`src/rtl/axi_wr_burst_engine.sv`:
```
// Single-burst AXI4 write master: issues one INCR burst, pulls each beat from a
// native read port into a one-entry holding register, then collects the B response.
module axi_wr_burst_engine #(
  parameter int unsigned ADDR_W     = 32,
  parameter int unsigned DATA_W     = 32,
  parameter int unsigned AXI_ADDR_W = ADDR_W,
  parameter int unsigned AXI_LEN_W  = 8,
  parameter int unsigned AXI_ID_W   = 1
) (
  input  logic                    clk,
  input  logic                    rst_n,
  input  logic                    run,
  input  logic [ADDR_W-1:0]       addr,
  input  logic [AXI_LEN_W-1:0]    length,
  output logic                    ready,
  output logic                    error,
  output logic                    m_valid,
  output logic [ADDR_W-1:0]       m_addr,
  input  logic [DATA_W-1:0]       m_rdata,
  input  logic [DATA_W/8-1:0]     m_rstrb,
  input  logic                    m_ready,
  output logic [AXI_ID_W-1:0]     m_axi_awid,
  output logic [AXI_ADDR_W-1:0]   m_axi_awaddr,
  output logic [AXI_LEN_W-1:0]    m_axi_awlen,
  output logic [2:0]              m_axi_awsize,
  output logic [1:0]              m_axi_awburst,
  output logic [1:0]              m_axi_awlock,
  output logic [3:0]              m_axi_awcache,
  output logic [2:0]              m_axi_awprot,
  output logic [3:0]              m_axi_awqos,
  output logic                    m_axi_awvalid,
  input  logic                    m_axi_awready,
  output logic [DATA_W-1:0]       m_axi_wdata,
  output logic [DATA_W/8-1:0]     m_axi_wstrb,
  output logic                    m_axi_wlast,
  output logic                    m_axi_wvalid,
  input  logic                    m_axi_wready,
  input  logic [AXI_ID_W-1:0]     m_axi_bid,
  input  logic [1:0]              m_axi_bresp,
  input  logic                    m_axi_bvalid,
  output logic                    m_axi_bready
);

  localparam int unsigned STRB_W = DATA_W / 8;
  localparam int unsigned SIZE   = $clog2(STRB_W);
  localparam int unsigned CNT_W  = AXI_LEN_W + 1;

  typedef enum logic [1:0] {S_IDLE, S_ADDR, S_DATA, S_RESP} state_e;

  state_e                 state_q, state_d;
  logic [ADDR_W-1:0]      base_q, base_d;
  logic [AXI_LEN_W-1:0]   len_q, len_d;
  logic [CNT_W-1:0]       req_cnt_q, req_cnt_d;
  logic [CNT_W-1:0]       snd_cnt_q, snd_cnt_d;
  logic                   buf_full_q, buf_full_d;
  logic                   wvalid_q, wvalid_d;
  logic                   wlast_q, wlast_d;
  logic [DATA_W-1:0]      wdata_q, wdata_d;
  logic [STRB_W-1:0]      wstrb_q, wstrb_d;
  logic                   m_valid_q, m_valid_d;
  logic [ADDR_W-1:0]      m_addr_q, m_addr_d;
  logic                   awvalid_q, awvalid_d;
  logic [AXI_ADDR_W-1:0]  awaddr_q, awaddr_d;
  logic                   bready_q, bready_d;
  logic                   error_q, error_d;
  logic                   ready_q, ready_d;

  logic capture_c;
  logic w_hs_c;
  logic active_c;
  logic unused_bid;

  assign unused_bid = ^m_axi_bid;

  assign capture_c = m_valid_q & m_ready;
  assign w_hs_c    = wvalid_q & m_axi_wready;

  // Next-state, beat request and holding-register control
  always_comb begin
    state_d    = state_q;
    base_d     = base_q;
    len_d      = len_q;
    req_cnt_d  = req_cnt_q;
    snd_cnt_d  = snd_cnt_q;
    buf_full_d = buf_full_q;
    wdata_d    = wdata_q;
    wstrb_d    = wstrb_q;
    m_addr_d   = m_addr_q;
    m_valid_d  = 1'b0;
    awvalid_d  = awvalid_q;
    awaddr_d   = awaddr_q;
    bready_d   = bready_q;
    error_d    = error_q;
    ready_d    = ready_q;
    active_c   = 1'b0;

    case (state_q)
      S_IDLE: begin
        if (run) begin
          base_d     = addr;
          len_d      = length;
          awaddr_d   = AXI_ADDR_W'(addr);
          error_d    = 1'b0;
          req_cnt_d  = '0;
          snd_cnt_d  = '0;
          buf_full_d = 1'b0;
          ready_d    = 1'b0;
          awvalid_d  = 1'b1;
          state_d    = S_ADDR;
        end
      end
      S_ADDR: begin
        if (m_axi_awready) begin
          awvalid_d = 1'b0;
          state_d   = S_DATA;
        end
      end
      S_DATA: begin
        if (w_hs_c && wlast_q) begin
          bready_d = 1'b1;
          state_d  = S_RESP;
        end
      end
      S_RESP: begin
        if (m_axi_bvalid) begin
          bready_d = 1'b0;
          error_d  = |m_axi_bresp;
          ready_d  = 1'b1;
          state_d  = S_IDLE;
        end
      end
      default: state_d = S_IDLE;
    endcase

    // A fill and a drain never coincide: requests only issue while the buffer is empty
    if (capture_c) begin
      wdata_d    = m_rdata;
      wstrb_d    = m_rstrb;
      buf_full_d = 1'b1;
      req_cnt_d  = req_cnt_q + CNT_W'(1);
    end else if (w_hs_c) begin
      buf_full_d = 1'b0;
      snd_cnt_d  = snd_cnt_q + CNT_W'(1);
    end

    active_c = (state_d == S_ADDR) || (state_d == S_DATA);
    if (m_valid_q && !m_ready) begin
      m_valid_d = 1'b1;
    end else if (active_c && !buf_full_d && (req_cnt_d <= CNT_W'(len_d))) begin
      m_valid_d = 1'b1;
      m_addr_d  = base_d + (ADDR_W'(req_cnt_d) << SIZE);
    end

    // W is only presented once the address phase is done, even if beat 0 was prefetched
    wvalid_d = (state_d == S_DATA) && buf_full_d;
    wlast_d  = wvalid_d && (snd_cnt_d == CNT_W'(len_d));
  end

  always_ff @(posedge clk or negedge rst_n) begin
    if (!rst_n) begin
      state_q    <= S_IDLE;
      base_q     <= '0;
      len_q      <= '0;
      req_cnt_q  <= '0;
      snd_cnt_q  <= '0;
      buf_full_q <= 1'b0;
      wvalid_q   <= 1'b0;
      wlast_q    <= 1'b0;
      wdata_q    <= '0;
      wstrb_q    <= '0;
      m_valid_q  <= 1'b0;
      m_addr_q   <= '0;
      awvalid_q  <= 1'b0;
      awaddr_q   <= '0;
      bready_q   <= 1'b0;
      error_q    <= 1'b0;
      ready_q    <= 1'b1;
    end else begin
      state_q    <= state_d;
      base_q     <= base_d;
      len_q      <= len_d;
      req_cnt_q  <= req_cnt_d;
      snd_cnt_q  <= snd_cnt_d;
      buf_full_q <= buf_full_d;
      wvalid_q   <= wvalid_d;
      wlast_q    <= wlast_d;
      wdata_q    <= wdata_d;
      wstrb_q    <= wstrb_d;
      m_valid_q  <= m_valid_d;
      m_addr_q   <= m_addr_d;
      awvalid_q  <= awvalid_d;
      awaddr_q   <= awaddr_d;
      bready_q   <= bready_d;
      error_q    <= error_d;
      ready_q    <= ready_d;
    end
  end

  assign ready         = ready_q;
  assign error         = error_q;
  assign m_valid       = m_valid_q;
  assign m_addr        = m_addr_q;
  assign m_axi_awid    = '0;
  assign m_axi_awaddr  = awaddr_q;
  assign m_axi_awlen   = len_q;
  assign m_axi_awsize  = 3'(SIZE);
  assign m_axi_awburst = 2'b01;
  assign m_axi_awlock  = 2'b00;
  assign m_axi_awcache = 4'b0011;
  assign m_axi_awprot  = 3'b000;
  assign m_axi_awqos   = 4'b0000;
  assign m_axi_awvalid = awvalid_q;
  assign m_axi_wdata   = wdata_q;
  assign m_axi_wstrb   = wstrb_q;
  assign m_axi_wlast   = wlast_q;
  assign m_axi_wvalid  = wvalid_q;
  assign m_axi_bready  = bready_q;

endmodule

```
`config.mk`:
```
export PLATFORM = ihp-sg13g2
export DESIGN_NAME = axi_wr_burst_engine
export DESIGN_NICKNAME = d
export VERILOG_FILES = /design/src/rtl/axi_wr_burst_engine.sv
export SDC_FILE = /design/constraint.sdc
export NUM_CORES = 1
export LEC_CHECK = 0
export ABC_AREA = 1
export BUFFER_PORTS_ARGS = -buffer_cell sg13g2_buf_2
export CAP_MARGIN = 25
export CORE_MARGIN = 18
export CORE_UTILIZATION = 39
export CTS_BUF_LIST = sg13g2_buf_2
export CTS_CLUSTER_DIAMETER = 200
export DETAILED_ROUTE_END_ITERATION = 8
export GPL_TIMING_DRIVEN = 0
export PLACE_DENSITY = 0.69
export SETUP_SLACK_MARGIN = 0.1
export SKIP_CTS_REPAIR_TIMING = 1
export SKIP_LAST_GASP = 1
export SYNTH_ARGS = -nofsm -noshare
export SYNTH_HDL_FRONTEND = slang
export SYNTH_SLANG_ARGS = --single-unit
```
`constraint.sdc`:
```
create_clock -name clk -period 5.6 [get_ports clk]
set_input_delay 0.56 -clock clk [delete_from_list [all_inputs] [get_ports clk]]
set_output_delay 0.56 -clock clk [all_outputs]
set_load 0.01 [all_outputs]
```
==> impl_metrics.py, run 1 <==
metrics = {
    "synthesis": {
        "synth.most_common_cell": "dfrbpq_1",
        "yosys.area_share.simple_pct": 14.4,
        "yosys.area_share.xor_xnor_pct": 2.24,
        "ys_warn_count": 1,
        "synth_comb_area_leader": "simple AND/OR/NAND/NOR gates",
        "syn_area_per_cell_um2": 17.8,
        "yosysUniqueCellTypes": 31,
        "synth_compound_area_share_pct": 10.2,
        "ys_ff_latch": 168,
        "synth-seq-area-share_pct": 60.5,
        "yosys-top-cells-area": "dfrbpq_1, nand2_1, mux2_1",
        "synth_top_area_share_pct": 60.5,
        "ys.flop_type": "dfrbpq_1",
        "yosys-top-cells-count": "dfrbpq_1, inv_1, nand2_1, a21oi_1, o21ai_1",
        "syn-instance-count": 765,
        "yosys.area.top_type": "dfrbpq_1",
        "syn_area_um2": 13600,
        "muxShareOfSynthArea_pct": 5.20,
    },
    "clock_tree": {
        "cts_root_buf": "buf_2",
        "htree_levels": 5,
        "cts_buffer_depth": 3,
        "clk_latency_ns": 0.45,
        "cts_tree": "built",
        "clk_transition_reported_paths_ns": 0.07,
        "cts.sink_count": 168,
        "numCtsBuffers": 49,
    },
    "pwr": {
        "power.total_mw": 4.31,
        "ir_drop_mv": 3.13,
        "p_per_area_nw_per_um2": 263,
        "p_leak_nw": 1210,
    },
    "floorplanning": {
        "core_um2": 34500,
        "die-area_um2": 49600,
        "start_util_pct": 39.4,
        "io_pins": 220,
        "fp.dieH_um": 223,
        "die-width_um": 223,
        "fp-row-count": 49,
        "taps": 0,
    },
    "final_layout": {
        "finish.utilization_pct": 47.4,
        "fill_cells": 2060,
        "area_delta_synth_final_pct": 20.3,
        "drive_gt1_share_pct": 25.6,
        "n_antenna_cell": 0,
        "stdcell_area_um2": 16400,
        "final_cells": 1086,
        "nNetsFinal": 1166,
    },
    "routing": {
        "vias_per_cell": 5.47,
        "finalWirelength_um": 31200,
        "drc_errors": 0,
        "num_vias": 5945,
        "ant_nets": 0,
        "routedWlPerCell_um": 28.8,
        "dr.pass1.iters": 4,
        "drt-initial-drc-count": 254,
    },
    "worst_setup_path": {
        "crit_arrival_ns": 3.70,
        "max_stage_delay_ns": 0.22,
        "critical-path-slowest-cell": "dfrbpq_1",
        "start_kind": "register",
        "crit_top_cell": "buf_1",
        "cp-end-kind": "register",
        "worst-path-max-fanout": 8,
        "path_cells": "nor2_2 > nand2_2 > buf_2 > buf_1 > buf_1 > buf_1 > buf_1 > buf_1 > buf_1 > buf_1 > a21oi_1 > nand4_1 > nor2b_1 > buf_1 > inv_1 > buf_1 > buf_1 > nor3_1 > a21o_1",
        "critical_path_class": "reg -> reg",
        "crit_required_ns": 5.93,
    },
    "timing": {
        "period_minus_slack_ns": 3.37,
        "setup_tns_ns": 0,
        "skew_ns": 0.0200,
        "drv_fanout": 1,
        "finalMaxSlewViolations": 0,
        "max_freq_ghz": 0.297,
        "rsz0062_at_grt": "false",
        "worstMarginPinSlew_ns": 0.281,
        "setup_viol": 0,
        "finalHoldViolations": 0,
        "slew-limit-headroom_pct": 88.8,
        "fin_crit_sh_pct": 60.2,
    },
    "flow_run": {
        "maxCapViolations": 0,
    },
    "place": {
        "gp_congestion": 0.523,
        "placed_area_um2": 15900,
        "portBuffers": 199,
        "place_inst": 1029,
        "dp_hpwl_um": 25200,
    },
    "status": {
        "violations": "max-fanout violations",
        "outcome": "finished, violations left",
    },
    "min_path": {
        "hold_class": "in -> reg",
    },
    "global_route": {
        "grt_first_pass_wirelength_um": 46000,
        "grt_pass1_vias": 6465,
        "grt_max_degree": 17,
        "grt_antenna_before_repair": 0,
        "grt_overflow_total": 0,
        "grt_use_total_pct": 8.26,
    },
}
## cell usage in the layout (no fill, tap or decap), types with 4 or more instances in the layout
master	instances
buf_2	251
a21oi_1	54
inv_1	119
tiehi	4
nand2b_1	21
and2_1	6
nand3_1	22
mux2_1	39
o21ai_1	51
tielo	15
nor2_1	39
nand2_2	10
nand4_1	7
nor2b_1	5
dfrbpq_1	168
nor2_2	4
xnor2_1	19
nor3_1	12
buf_1	87
a21o_1	33
nand2_1	101
## state kept, by name, indices dropped and copies added (netlist names), 2 cells and up
name and cells:
base_q 32, m_addr 32, m_axi_awaddr 32, m_axi_awlen 8, m_axi_wdata 32, m_axi_wstrb 4, req_cnt_q 9, snd_cnt_q 9
state_q 2
## final cells by class
| class | instances | area (um2) | area share (%) |
|---|---|---|---|
| sequential | 168 | 8230 | 50.3 |
| multi-input combinational | 435 | 4360 | 26.6 |
| timing repair buffer | 247 | 2150 | 13.2 |
| inverter | 116 | 648 | 3.96 |
| clock buffer | 49 | 445 | 2.72 |
| buffer | 44 | 348 | 2.13 |
| tie | 19 | 138 | 0.843 |
| clock inverter | 8 | 43.5 | 0.266 |
## report_power, final
group,switching (mW),internal [mW]
sequential,0.141,2.34
clock,0.288,0.177
combinational,0.769,0.592
total,1.20,3.11
## through the flow
stage / hold slack, ns / setup slack, ns
floorplan: 0.277 / 2.74
global placement: 0.281 / 2.18
detailed placement: 0.279 / 1.81
CTS: 0.258 / 2.12
global route: 0.219 / 1.81
finish: 0.287 / 2.23
## worst max-delay path: cells and delay by family (launching register included)
family          cells  cell delay [ns]
compound gates      2             0.28
buf+inv            12             2.05
flops               1             0.22
simple gates        5             0.70
## cell families after synthesis
kind of cell | count (synthesis)
AOI/OAI and AO/OA | 140
muxes | 39
and+or+nand+nor | 235
xor gates and xnor gates | 21
buffers and inverters | 160
DFF | 168
other | 2
## layer usage
metal   track usage (%)  vias to the layer above  routed length (um)
Metal5                0                        -                   0
Metal4                0                        0                 254
Metal3             14.8                       68               15600
Metal2             18.6                     2697               15400
Metal1                -                     3180                   -
## final timing paths
kind / cells past startpoint / slack (ns) / start / to
min in group asynchronous: 2 / 0.55 / rst_n / m_axi_awaddr[28]
min reg2reg: 2 / 0.31 / m_addr[31] / m_addr[31]
max in group asynchronous: 5 / 4.21 / rst_n / m_axi_wdata[21]
max reg2reg: 19 / 2.23 / state_q[0] / m_addr[21]
min: 3 / 0.29 / addr[7] / m_axi_awaddr[7]
max: 19 / 2.23 / state_q[0] / m_addr[21]
(Power assumes the default switching activity.)
==> inputs of run 2 (changes only) <==
PLACE_DENSITY = 0.71   (was 0.69)
clock period = 2.89 ns   (was 5.6 ns; I/O delays follow)
==> impl_metrics.py, run 2 (synthesis results as in run 1) <==
metrics = {
    "status": {
        "outcome": "finished, violations left",
        "violations": "max-fanout violations",
    },
    "global_route": {
        "grt_use_total_pct": 8.29,
        "grt_max_degree": 17,
        "grt_pass1_vias": 6381,
        "grt_first_pass_wirelength_um": 46000,
        "grt_antenna_before_repair": 0,
        "grt_overflow_total": 0,
    },
    "routing": {
        "ant_nets": 0,
        "vias_per_cell": 5.43,
        "drt-initial-drc-count": 306,
        "drc_errors": 0,
        "routedWlPerCell_um": 28.9,
        "num_vias": 6417,
        "finalWirelength_um": 34100,
        "dr.pass1.iters": 5,
    },
    "timing": {
        "fin_crit_sh_pct": 99.5,
        "max_freq_ghz": 0.348,
        "finalHoldViolations": 0,
        "period_minus_slack_ns": 2.88,
        "drv_fanout": 1,
        "skew_ns": 0.0200,
        "rsz0062_at_grt": "true",
        "holdWs_ns": 0.0843,
        "worstMarginPinSlew_ns": 0.270,
        "setup_viol": 0,
        "slew-limit-headroom_pct": 89.2,
        "finalMaxSlewViolations": 0,
    },
    "place": {
        "placed_area_um2": 15900,
        "gp_congestion": 0.521,
        "dp_hpwl_um": 25300,
        "portBuffers": 199,
    },
    "clock_tree": {
        "cts_tree": "built",
        "cts.sink_count": 168,
        "numCtsBuffers": 49,
        "cts_root_buf": "buf_2",
        "htree_levels": 5,
        "clk_transition_reported_paths_ns": 0.07,
        "clk_latency_ns": 0.44,
        "cts_buffer_depth": 3,
    },
    "floorplanning": {
        "start_util_pct": 39.4,
        "die-width_um": 223,
        "die-area_um2": 49600,
        "fp-row-count": 49,
        "io_pins": 220,
        "core_um2": 34500,
        "taps": 0,
        "fp.dieH_um": 223,
    },
    "pwr": {
        "ir_drop_mv": 5.96,
        "p_per_area_nw_per_um2": 485,
        "p_leak_nw": 1160,
    },
    "final_layout": {
        "area_delta_synth_final_pct": 30.3,
        "drive_gt1_share_pct": 27.3,
        "mostFrequentLayoutCells": "buf_2, dfrbpq_1, inv_1, buf_1, nand2_1",
        "n_antenna_cell": 0,
        "stdcell_area_um2": 17700,
        "nNetsFinal": 1261,
        "layout_commonest_cell": "buf_2",
    },
    "worst_setup_path": {
        "start_kind": "register",
        "crit_required_ns": 3.21,
        "crit_arrival_ns": 3.19,
        "critical_path_class": "reg -> reg",
        "reg2reg_slack_ns": 0.01,
        "cp-end-kind": "register",
        "worst-path-max-fanout": 5,
    },
    "flow_run": {
        "maxCapViolations": 0,
    },
    "min_path": {
        "hold_class": "in -> reg",
    },
}
==> run 2: changes by cell type in the layout (fill, tap and decap cells not counted), moves of 6 or more <==
cell	before	now
nand2_2	10	18
buf_1	87	117
nand2_1	101	93
buf_4	1	8
a21oi_1	54	48
dlygate4sd3_1	0	47
buf_2	251	259
a21oi_2	0	6
==> run 2: layout make-up <==
cell class | count | area (um2)
Multi-Input combinational cell | 435 | 4460
Fill cell | 1928 | 16800
Sequential cell | 168 | 8240
Clock buffer | 49 | 445
Buffer | 44 | 376
Timing Repair Buffer | 342 | 3380
Clock inverter | 8 | 43.5
Tie cell | 19 | 138
Inverter | 116 | 655
==> run 2: critical path, stage by stage (launching register included) <==
cell,delay (ns)
dfrbpq_2,0.22
nand2_2,0.09
nand3_1,0.12
nand3_1,0.18
nand2_1,0.10
a21oi_2,0.09
nand2_1,0.06
nand3_1,0.13
nand2_2,0.07
nand3_1,0.10
nand2_1,0.07
nand3_1,0.11
nand2_2,0.07
nand4_1,0.09
buf_4,0.11
nor3_2,0.12
nand4_1,0.14
buf_4,0.11
nor3_2,0.16
nand3_1,0.12
buf_4,0.10
nor2_2,0.10
nand4_1,0.15
nand2_1,0.06
nand2_1,0.05
nand2_1,0.04
==> run 2: layer usage <==
layer	routed length (um)	GRT usage, %	vias to the layer above
Metal4	767	0.0887	0
Metal1	-	-	3365
Metal5	0	0	-
Metal3	16100	14.5	99
Metal2	17300	19.0	2953
==> run 2: power by group <==
group	total [mW]	switching, mW	internal, mW
combinational	2.87	1.58	1.29
sequential	4.83	0.295	4.53
clock	0.907	0.563	0.344
==> run 2: worst paths after layout <==
check | start | endpoint | depth (start not counted)
max | m_valid | m_addr[30] | 25
min in group asynchronous | rst_n | m_axi_wdata[16] | 3
min reg2reg | m_axi_awaddr[7] | m_axi_awaddr[7] | 2
max in group asynchronous | rst_n | ready | 6
min | m_axi_bvalid | state_q[1] | 4
max reg2reg | m_valid | m_addr[30] | 25
==> run 2: per-stage QoR <==
stage	util [%]	instances	setup slack, ns	total power [mW]	setup TNS (ns)
3_5_place_dp	46.1	1031	-0.617	7.54	-24.33
4_1_cts	47.5	1088	-0.596	8.42	-22.35
2_1_floorplan	-	782	0.297	6.29	0
3_3_place_gp	45.0	981	-0.244	7.40	-1.70
6_report	51.4	1181	0.0142	8.60	0
5_1_grt	51.4	1181	-0.225	9.07	-1.35
==> inputs of run 3 (changes only) <==
BUFFER_PORTS_ARGS = default   (was -buffer_cell sg13g2_buf_2)
DONT_BUFFER_PORTS = 1   (was default)
PLACE_DENSITY = 0.64   (was 0.71)
==> impl_metrics.py, run 3 (synthesis results as in run 1) <==
metrics = {
    "status": {
        "outcome": "finished, violations left",
        "violations": "negative hold slack, max-fanout violations, negative setup slack",
    },
    "routing": {
        "wl_metal3_um": 15600,
        "drc_errors": 0,
        "drt-initial-drc-count": 276,
        "vias_per_cell": 5.82,
        "dr.pass1.iters": 4,
        "finalWirelength_um": 32100,
        "num_vias": 5787,
        "routedWlPerCell_um": 32.3,
        "wl_metal2_um": 15800,
        "ant_nets": 0,
        "metal4WireLength_um": 726,
    },
    "timing": {
        "setup_viol": 7,
        "fin_ws_ns": -0.110,
        "max_freq_ghz": 0.333,
        "rsz0062_at_grt": "true",
        "fin_crit_sh_pct": 104,
        "worstMarginPinSlew_ns": 0.257,
        "skew_ns": 0.0202,
        "setup_tns_ns": -0.388,
        "holdWs_ns": -0.0458,
        "finalHoldViolations": 17,
        "drv_fanout": 2,
        "finalMaxSlewViolations": 0,
        "period_minus_slack_ns": 3.00,
        "slew-limit-headroom_pct": 89.8,
    },
    "floorplanning": {
        "die-area_um2": 49600,
        "start_util_pct": 39.4,
        "core_um2": 34500,
        "fp.dieH_um": 223,
        "die-width_um": 223,
        "fp-row-count": 49,
        "taps": 0,
        "io_pins": 220,
    },
    "pwr": {
        "p_int_mw": 5.81,
        "comb_power_share_pct": 25.2,
        "ir_drop_mv": 7.21,
        "p_leak_nw": 1250,
        "p_per_area_nw_per_um2": 499,
        "power.switching_mw": 2.27,
        "switching_share_pct": 28.1,
        "pwr-share-seq_pct": 63.7,
        "p_clk_share_pct": 11.2,
        "power.total_mw": 8.08,
    },
    "global_route": {
        "grt_use_total_pct": 7.64,
        "grt_antenna_before_repair": 0,
        "grt_pass1_vias": 5587,
        "grt_overflow_total": 0,
        "grt_first_pass_wirelength_um": 41900,
        "grt_max_degree": 169,
    },
    "worst_setup_path": {
        "crit_top_cell": "buf_1",
        "cp-end-kind": "register",
        "cp_top_family": "buffers and inverters",
        "critical_path_class": "reg -> reg",
        "worst-path-max-fanout": 4,
        "crit_arrival_ns": 3.33,
        "crit_required_ns": 3.22,
        "start_kind": "register",
        "max_stage_delay_ns": 0.24,
        "critical-path-slowest-cell": "dfrbpq_2",
        "critPathBufInv": 30,
    },
    "place": {
        "preCtsSetupSlack_ns": -0.550,
        "gp_congestion": 0.527,
        "dp_hpwl_um": 22400,
        "portBuffers": 0,
    },
    "clock_tree": {
        "htree_levels": 5,
        "cts.sink_count": 168,
        "clk_transition_reported_paths_ns": 0.08,
        "numCtsBuffers": 49,
        "cts_buffer_depth": 3,
        "cts_root_buf": "buf_2",
        "cts_tree": "built",
        "clk_latency_ns": 0.44,
    },
    "final_layout": {
        "nNetsFinal": 1074,
        "area_delta_synth_final_pct": 19.0,
        "mostFrequentLayoutCells": "dfrbpq_1, inv_1, buf_1, nand2_1, dlygate4sd3_1",
        "n_antenna_cell": 0,
        "finish.utilization_pct": 46.9,
        "drive_gt1_share_pct": 11.3,
        "layout_commonest_cell": "dfrbpq_1",
        "fill_cells": 1944,
    },
    "min_path": {
        "hold_class": "in -> async",
    },
    "flow_run": {
        "maxCapViolations": 0,
    },
}
run 3: cell count changes in the layout (fill, tap and decap cells not counted), moves of 3 or more:
cell	change
buf_1	-18
buf_2	-198
dlygate4sd3_1	+30
nand2_1	+4
nand2_2	-4
nor2_1	+3
nor2_2	-3
run 3: area by class of cell:
type                    count  area [um2]  share of cell area (%)
inverters                 116         650                    4.01
clock inverters             8        43.5                   0.269
repair buffers            155        1900                    11.8
tie cells                  19         138                   0.852
clock buffers              49         445                    2.75
flip-flops and latches    168        8240                    50.9
plain buffers              44         361                    2.23
multi-input cells         435        4410                    27.2
run 3: path summary, 6_finish.rpt:
path	start	end	slack, ns	cells past startpoint
worst max-delay path	m_valid	m_addr[2]	-0.11	36
worst min-delay path	rst_n	m_axi_wdata[8]	-0.05	0
worst max register to register	m_valid	m_addr[2]	-0.11	36
worst min register to register	base_q[1]	base_q[1]	0.33	2
max in group asynchronous	rst_n	m_axi_wdata[30]	2.31	1
min in group clk	length[6]	m_axi_awlen[6]	0.06	2
run 3: power by group through the flow:
stage                     sequential (mW)  combinational (mW)  clock, mW
after CTS                            5.16                1.80      0.913
after global routing                 5.24                2.30       1.02
final                                5.14                2.03      0.903
after detailed placement             5.22                1.78          0
after floorplan                      4.98                1.31          0
after global placement               5.21                1.67          0
run 3: per-layer routing:
layer	GRT usage, %	vias up	share of wire, %
Metal1	-	2990	-
Metal2	16.8	2711	49
Metal3	14.0	86	48
Metal4	0	0	2.3
Metal5	0	-	0
run 3: metrics by stage:
step / std cells / cell area, um2 / hold WS (ns)
4_1_cts: 861 / 14400 / -0.0690
2_1_floorplan: 782 / 13700 / 0.277
3_3_place_gp: 782 / 13700 / 0.291
5_1_grt: 994 / 16200 / 0.00115
6_report: 994 / 16200 / -0.0458
3_5_place_dp: 804 / 13900 / 0.300
